### config.mk
export PLATFORM = ihp-sg13g2
export DESIGN_NAME = dm_arbiter
export DESIGN_NICKNAME = d
export VERILOG_FILES = /design/src/rtl/dm_arbiter.sv
export SDC_FILE = /design/constraint.sdc
export NUM_CORES = 1
export LEC_CHECK = 0
export BUFFER_PORTS_ARGS = -buffer_cell sg13g2_buf_4
export CORE_MARGIN = 22
export CORE_UTILIZATION = 42
export DETAILED_ROUTE_END_ITERATION = 6
export GPL_ROUTABILITY_DRIVEN = 0
export PLACE_DENSITY = 0.91
export SYNTH_ARGS = -nofsm -noshare
export SYNTH_HDL_FRONTEND = slang
export SYNTH_SLANG_ARGS = --single-unit
### constraint.sdc
create_clock -name clk -period 3.2 [get_ports clk]
set_input_delay 0.96 -clock clk [delete_from_list [all_inputs] [get_ports clk]]
set_output_delay 0.96 -clock clk [all_outputs]
set_load 0.02 [all_outputs]
### src/rtl/dm_arbiter.sv
// dm_arbiter: two-master arbiter for the single data-memory port.
// Master 0 is the CPU data port, master 1 a secondary requester (DMA/debug).
// One access is granted per cycle; under contention a master keeps the port
// for at most MAX_BURST consecutive grants before the other is served.
// Read data has one cycle of latency and is steered back to its issuer.
module dm_arbiter #(
  parameter int unsigned MAX_BURST = 4,   // legal range 1..15
  parameter int unsigned CNT_W     = 16
) (
  input  logic             clk,
  input  logic             reset,        // asynchronous, active-low

  input  logic             m0_req,
  input  logic [31:0]      m0_addr,
  input  logic [31:0]      m0_wdata,
  input  logic [3:0]       m0_byteen,
  output logic             m0_stall,
  output logic             m0_rvalid,

  input  logic             m1_req,
  input  logic [31:0]      m1_addr,
  input  logic [31:0]      m1_wdata,
  input  logic [3:0]       m1_byteen,
  output logic             m1_gnt,
  output logic             m1_rvalid,

  output logic [31:0]      rdata,

  output logic [31:0]      dm_addr,
  output logic [31:0]      dm_wdata,
  output logic [3:0]       dm_byteen,
  input  logic [31:0]      dm_rdata,

  output logic [CNT_W-1:0] conflict_cnt
);

  localparam logic [3:0] MAX_B = 4'(MAX_BURST);

  // Arbitration state: owner of the current run and its length so far.
  logic       last;
  logic [3:0] burst;
  // Read return tracking: a read was granted last cycle, and by whom.
  logic       rd_pend;
  logic       rd_own;

  logic       gnt0;
  logic       gnt1;
  logic       any_gnt;
  logic       sel;       // granted master index, meaningful only with any_gnt
  logic       conflict;

  assign conflict = m0_req & m1_req;

  // Grant selection; nothing is granted while reset is held low, so no DM
  // access can be issued in that state.
  always_comb begin
    // NOTE: every output of a combinational block gets a default first;
    // a path that leaves one unassigned would infer a latch.
    gnt0 = 1'b0;
    gnt1 = 1'b0;
    if (reset) begin
      if (conflict) begin
        if (burst < MAX_B) begin
          gnt0 = ~last;
          gnt1 = last;
        end else begin
          gnt0 = last;
          gnt1 = ~last;
        end
      end else begin
        gnt0 = m0_req;
        gnt1 = m1_req;
      end
    end
  end

  assign any_gnt = gnt0 | gnt1;
  assign sel     = gnt1;

  // Route the granted master onto the DM port; idle port drives zeros.
  always_comb begin
    dm_addr   = 32'h0;
    dm_wdata  = 32'h0;
    dm_byteen = 4'h0;
    if (gnt0) begin
      dm_addr   = m0_addr;
      dm_wdata  = m0_wdata;
      dm_byteen = m0_byteen;
    end else if (gnt1) begin
      dm_addr   = m1_addr;
      dm_wdata  = m1_wdata;
      dm_byteen = m1_byteen;
    end
  end

  assign m0_stall = m0_req & ~gnt0;
  assign m1_gnt   = gnt1;

  // Read data is forwarded unconditionally; the rvalids qualify it.
  assign rdata     = dm_rdata;
  assign m0_rvalid = rd_pend & ~rd_own;
  assign m1_rvalid = rd_pend &  rd_own;

  // Burst tracking, read-return bookkeeping and the saturating conflict count.
  always_ff @(posedge clk or negedge reset) begin
    if (!reset) begin
      // The first tie after reset goes to master 0: last=1 with a full burst
      // forces the "other master" choice.
      last         <= 1'b1;
      burst        <= MAX_B;
      rd_pend      <= 1'b0;
      rd_own       <= 1'b0;
      conflict_cnt <= '0;
    end else begin
      // NOTE: sequential state uses non-blocking assignments so every
      // register samples values from before this clock edge.
      if (any_gnt) begin
        if (sel == last) begin
          if (burst < MAX_B) begin
            burst <= burst + 4'd1;
          end
        end else begin
          last  <= sel;
          burst <= 4'd1;
        end
      end
      rd_pend <= any_gnt & (dm_byteen == 4'h0);
      rd_own  <= sel;
      if (conflict && (conflict_cnt != {CNT_W{1'b1}})) begin
        conflict_cnt <= conflict_cnt + CNT_W'(1);
      end
    end
  end

endmodule

==> results_dict.tcl, run 1 <==
set metrics [dict create \
    dieWidth_um 147 \
    htree_num_levels 2 \
    synth.avg_cell_area_um2 10.8 \
    io_buffers 227 \
    dr_total_vias 3544 \
    area_delta_synth_final_pct 73.9 \
    hp-class "reg2reg" \
    synthTopCellsByArea "dfrbpq_1 26%, nand3_1 16%, o21ai_1 15%" \
    worst_pin_slew_ns 0.419 \
    clockBufferDepth 2 \
    drtAntennaViolNets 0 \
    cts_sinks 23 \
    max_freq_ghz 0.337 \
    die_h_um 147 \
    crit_type "in2out" \
    hold_buffers 0 \
    root_buffer "buf_4" \
    hpwl_um 17100 \
    layout_common_cells "232 x buf_4, 79 x inv_1, 77 x nand3_1, 72 x o21ai_1, 50 x buf_1" \
    worstPathMaxFanout 6 \
    synth_top_area_share 0.255 \
    first_pass_iters 5 \
    final_common_cell "buf_4" \
    cp-start-kind "primary input" \
    synthCells 408 \
    drt_iter0_drc 303 \
    timing.final.setup_violations 0 \
    synth.distinct_cells 29 \
    antennaDiodeCount 0 \
    drc 0 \
    cts_tree "done" \
    hold_viol 0 \
    grt_pass1_vias 3521 \
    setup_tns_ns 0 \
    finalCriticalPeriod_ns 2.97 \
    core_area_mm2 0.0100 \
    power_density_mw_per_mm2 195 \
    netlist_area_mm2 0.00442 \
    pre_cts_ws_ns 0.241 \
    start_util 0.440 \
    drv_fanout 0 \
    crit_path_end_kind "primary output" \
    drv_slew 0 \
    seq_area_frac_synth 0.255 \
    grt_overflow 0 \
    grt_util_all_layers 0.118 \
    required_ns 2.24 \
    drt_wl_total_um 18900 \
    seq_area_mm2 0.00113 \
    grt_pass1_wl_um 27500 \
    rsz0062_at_grt "false" \
    drive_gt1_frac 0.377 \
    ir_drop_v 0.00269 \
    post_drt_via_cell_ratio 5.61 \
    die_area_mm2 0.0215 \
    cts_resized 0 \
    layout.nets 805 \
    cts_setup_buffers 0 \
    ios 292 \
    yosysTopAreaCell "dfrbpq_1" \
    status "complete, no violations" \
    fin_worst_skew_ns 0.00823 \
    post_drt_wl_per_cell_um 29.9 \
    clkTransAtPathRegs_ns 0.04 \
    setup_ws_ns 0.229 \
    ys_ff_latch 23 \
    p_leak_uw 0.230 \
    drv_cap 0 \
    clock_latency_ns 0.19 \
    n_fill_cell 441 \
    syn_nets 580 \
    multi_input_area_mm2 0.00239 \
    yosys_warnings 1 \
    relSlewSlack 0.833 \
    arrival_ns 2.01 \
    ys.flop_type "dfrbpq_1" \
    grt_max_degree 9 \
    period_share 0.929 \
    num_tap_cells 0 \
    cts_buffers 5 \
    antenna_found_initial 0 \
    rows 26 \
]
[critical path, stage by stage]
cell      delay, ns
buf_4          0.07
and2_1         0.09
mux2_1         0.13
nand2b_1       0.17
buf_1          0.14
buf_1          0.14
o21ai_1        0.16
buf_4          0.15
[synth_stat cells (all sizes together) (6+ instances only)]
| master | instances |
|---|---|
| inv | 78 |
| nand4 | 7 |
| and2 | 11 |
| a21oi | 19 |
| nor2 | 9 |
| nand2 | 9 |
| o21ai | 72 |
| buf | 60 |
| nor2b | 6 |
| dfrbpq | 23 |
| nand3 | 77 |
| mux2 | 7 |
[registers in the layout, indices dropped and copies added, names as in the netlist]
| register | count |
|---|---|
| conflict_cnt | 16 |
| burst | 4 |
| last | 1 |
| rd_own | 1 |
| rd_pend | 1 |
[where the power goes]
| part | internal [uW] | total [uW] | switching [uW] |
|---|---|---|---|
| sequential | 481 | 536 | 54.8 |
| combinational | 401 | 844 | 443 |
| clock | 58.5 | 119 | 60.2 |
[cell type report]
cell class / instances / area share
Clock buffer: 5 / 0.00945
Sequential cell: 23 / 0.147
Clock inverter: 1 / 0.000708
Multi-Input combinational cell: 247 / 0.311
Timing Repair Buffer: 278 / 0.477
Inverter: 78 / 0.0553
[metal layers]
layer,wire (um),vias up,track usage
Metal1,-,1785,-
Metal2,9940,1609,0.305
Metal3,8120,150,0.177
Metal5,0,-,0
Metal4,844,0,0.00712
[logic make-up (layout without fill, tap and decap cells)]
logic type      count (synthesis)  count (layout)  share of synthesized area
flops                          23              23                      0.255
mux                             7               7                     0.0287
buf+inv                       138             362                      0.205
simple gates                  140             140                      0.298
xor+xnor                        4               4                     0.0131
compound gates                 96              96                      0.200
[worst paths after layout]
| path | cells past startpoint | startpoint | end | slack, ns |
|---|---|---|---|---|
| setup / recovery | 8 | m0_req | dm_addr[16] | 0.23 |
| hold / removal | 1 | conflict_cnt[8] | conflict_cnt[8] | 0.30 |
| setup reg to reg | 4 | conflict_cnt[1] | conflict_cnt[9] | 1.87 |
| hold reg to reg | 1 | conflict_cnt[8] | conflict_cnt[8] | 0.30 |
| max in group asynchronous | 3 | reset | rd_own | 1.88 |
| min in group asynchronous | 1 | reset | burst[0] | 0.97 |
[per-stage QoR]
stage	std cells	cell area (um2)	hold slack (ns)	util	power (uW)
after floorplan	408	4420	0.305	-	984
after global placement	626	7610	0.294	0.757	1350
after detailed placement	626	7610	0.296	0.757	1380
after CTS	632	7680	0.308	0.765	1500
after global routing	632	7680	0.330	0.765	1580
final	632	7680	0.305	0.765	1500
Note: power is estimated with default switching activity, not from simulation.
==> run 2, diff against run 1 <==
==> config.mk (replaced) <==
export PLATFORM = ihp-sg13g2
export DESIGN_NAME = dm_arbiter
export DESIGN_NICKNAME = d
export VERILOG_FILES = /design/src/rtl/dm_arbiter.sv
export SDC_FILE = /design/constraint.sdc
export NUM_CORES = 1
export LEC_CHECK = 0
export CORE_MARGIN = 22
export CORE_UTILIZATION = 50
export DETAILED_ROUTE_END_ITERATION = 6
export DONT_BUFFER_PORTS = 1
export GPL_ROUTABILITY_DRIVEN = 0
export PLACE_DENSITY = 0.68
export SYNTH_ARGS = -nofsm -noshare
export SYNTH_HDL_FRONTEND = slang
export SYNTH_SLANG_ARGS = --single-unit
==> run 2 against run 1 <==
Sequential share of layout area up 11 points. Utilization down 25 points. Cell count decreased by 36%. Die area down 11%. Setup slack gained 0.13 ns.
==> results_dict.tcl, run 2 (synthesis results as in run 1) <==
set metrics [dict create \
    status "complete, no violations" \
    metal2_usage 0.242 \
    crit_path_end_kind "primary output" \
    rsz0062_at_grt "false" \
    finalCriticalPeriod_ns 2.84 \
    clock_latency_ns 0.19 \
    grtUsagemetal3 0.166 \
    fin_worst_skew_ns 0.00741 \
    hp-class "reg2reg" \
    max_freq_ghz 0.352 \
    final_common_cell "inv_1" \
    first_pass_iters 4 \
    drv_fanout 0 \
    drv_slew 0 \
    drv_cap 0 \
    final_core_util 0.517 \
    hpwl_um 12900 \
    io_buffers 0 \
    hold_viol 0 \
    dr_total_vias 2770 \
    root_buffer "buf_4" \
    arrival_ns 1.88 \
    hold_buffers 0 \
    worstPathMaxFanout 13 \
    die_area_mm2 0.0190 \
    rows 24 \
    grt_overflow 0 \
    drt_wl_total_um 14700 \
    top_regs "conflict_cnt x16, burst x4" \
    antennaDiodeCount 0 \
    grt_busiest_layer "Metal2" \
    grt_util_all_layers 0.100 \
    clockBufferDepth 2 \
    dieWidth_um 138 \
    relSlewSlack 0.816 \
    drt_iter0_drc 209 \
    largest-register "conflict_cnt" \
    htree_num_levels 2 \
    cts_setup_buffers 0 \
    cts_resized 0 \
    setup_tns_ns 0 \
    post_drt_wl_per_cell_um 36.4 \
    cts_sinks 23 \
    post_drt_via_cell_ratio 6.87 \
    grt_pass1_wl_um 20800 \
    power_density_mw_per_mm2 272 \
    layout.nets 576 \
    period_share 0.887 \
    crit_type "in2out" \
    core_area_mm2 0.00849 \
    area_delta_synth_final_pct -0.575 \
    clkTransAtPathRegs_ns 0.04 \
    p_leak_uw 0.270 \
    cts_buffers 5 \
    cts_tree "done" \
    worst_pin_slew_ns 0.462 \
    drc 0 \
    num_tap_cells 0 \
    start_util 0.520 \
    layout_common_cells "79 x inv_1, 77 x nand3_1, 72 x o21ai_1, 38 x buf_1, 23 x dfrbpq_1" \
    die_h_um 138 \
    grt_max_degree 31 \
    grt_pass1_vias 2586 \
    antenna_found_initial 0 \
    ios 292 \
    ir_drop_v 0.00214 \
    largest_register_ffs 16 \
    required_ns 2.24 \
    cp-start-kind "primary input" \
    timing.final.setup_violations 0 \
    drive_gt1_frac 0.0521 \
    drtAntennaViolNets 0 \
    metal4_usage 0.00365 \
]
-- run 2: cell types whose count changed in the layout (fill, tap and decap cells not counted), sizes merged --
cell | before | now
buf | 283 | 54
-- run 2: final timing paths --
path	startpoint	end	slack, ns	cells after the start
worst max-delay path	m0_req	dm_addr[15]	0.36	6
worst max register to register	conflict_cnt[6]	conflict_cnt[3]	1.82	4
max in group asynchronous	reset	burst[0]	2.31	0
worst min-delay path	burst[2]	burst[2]	0.35	2
worst min register to register	burst[2]	burst[2]	0.35	2
min in group asynchronous	reset	conflict_cnt[14]	0.86	0
-- run 2: per-stage QoR --
step | area [um2] | std cells | total power, uW | hold slack [ns] | setup slack [ns]
floorplan | 4420 | 408 | 984 | 0.305 | 0.499
global placement | 4310 | 397 | 1070 | 0.333 | 0.382
detailed placement | 4310 | 397 | 1080 | 0.336 | 0.368
CTS | 4390 | 403 | 1200 | 0.348 | 0.357
global route | 4390 | 403 | 1270 | 0.366 | 0.263
finish | 4390 | 403 | 1200 | 0.349 | 0.361
-- run 2: per-layer routing --
metal / vias to the layer above / wire length [um] / share of wire
Metal1: 1327 / - / -
Metal2: 1309 / 6930 / 0.47
Metal3: 134 / 7010 / 0.48
Metal4: 0 / 714 / 0.049
Metal5: - / 0 / 0
-- run 2: report_power, final --
part,switching (uW),internal (uW)
registers,81.7,481
clock network,63.7,58.6
logic,343,168
total,488,708
-- run 2: final cells by class --
type | count | area (um2)
clock buffer | 5 | 72.6
clock inverter | 1 | 5.44
fill | 525 | 4100
inverter | 78 | 425
multi-input combinational | 247 | 2390
sequential | 23 | 1130
timing repair buffer | 49 | 376
-- run 2: worst max-delay path, cell delays in order --
cell	delay (ns)
and2_1	0.07
mux2_1	0.13
nand2b_1	0.11
buf_1	0.15
buf_1	0.17
o21ai_1	0.28
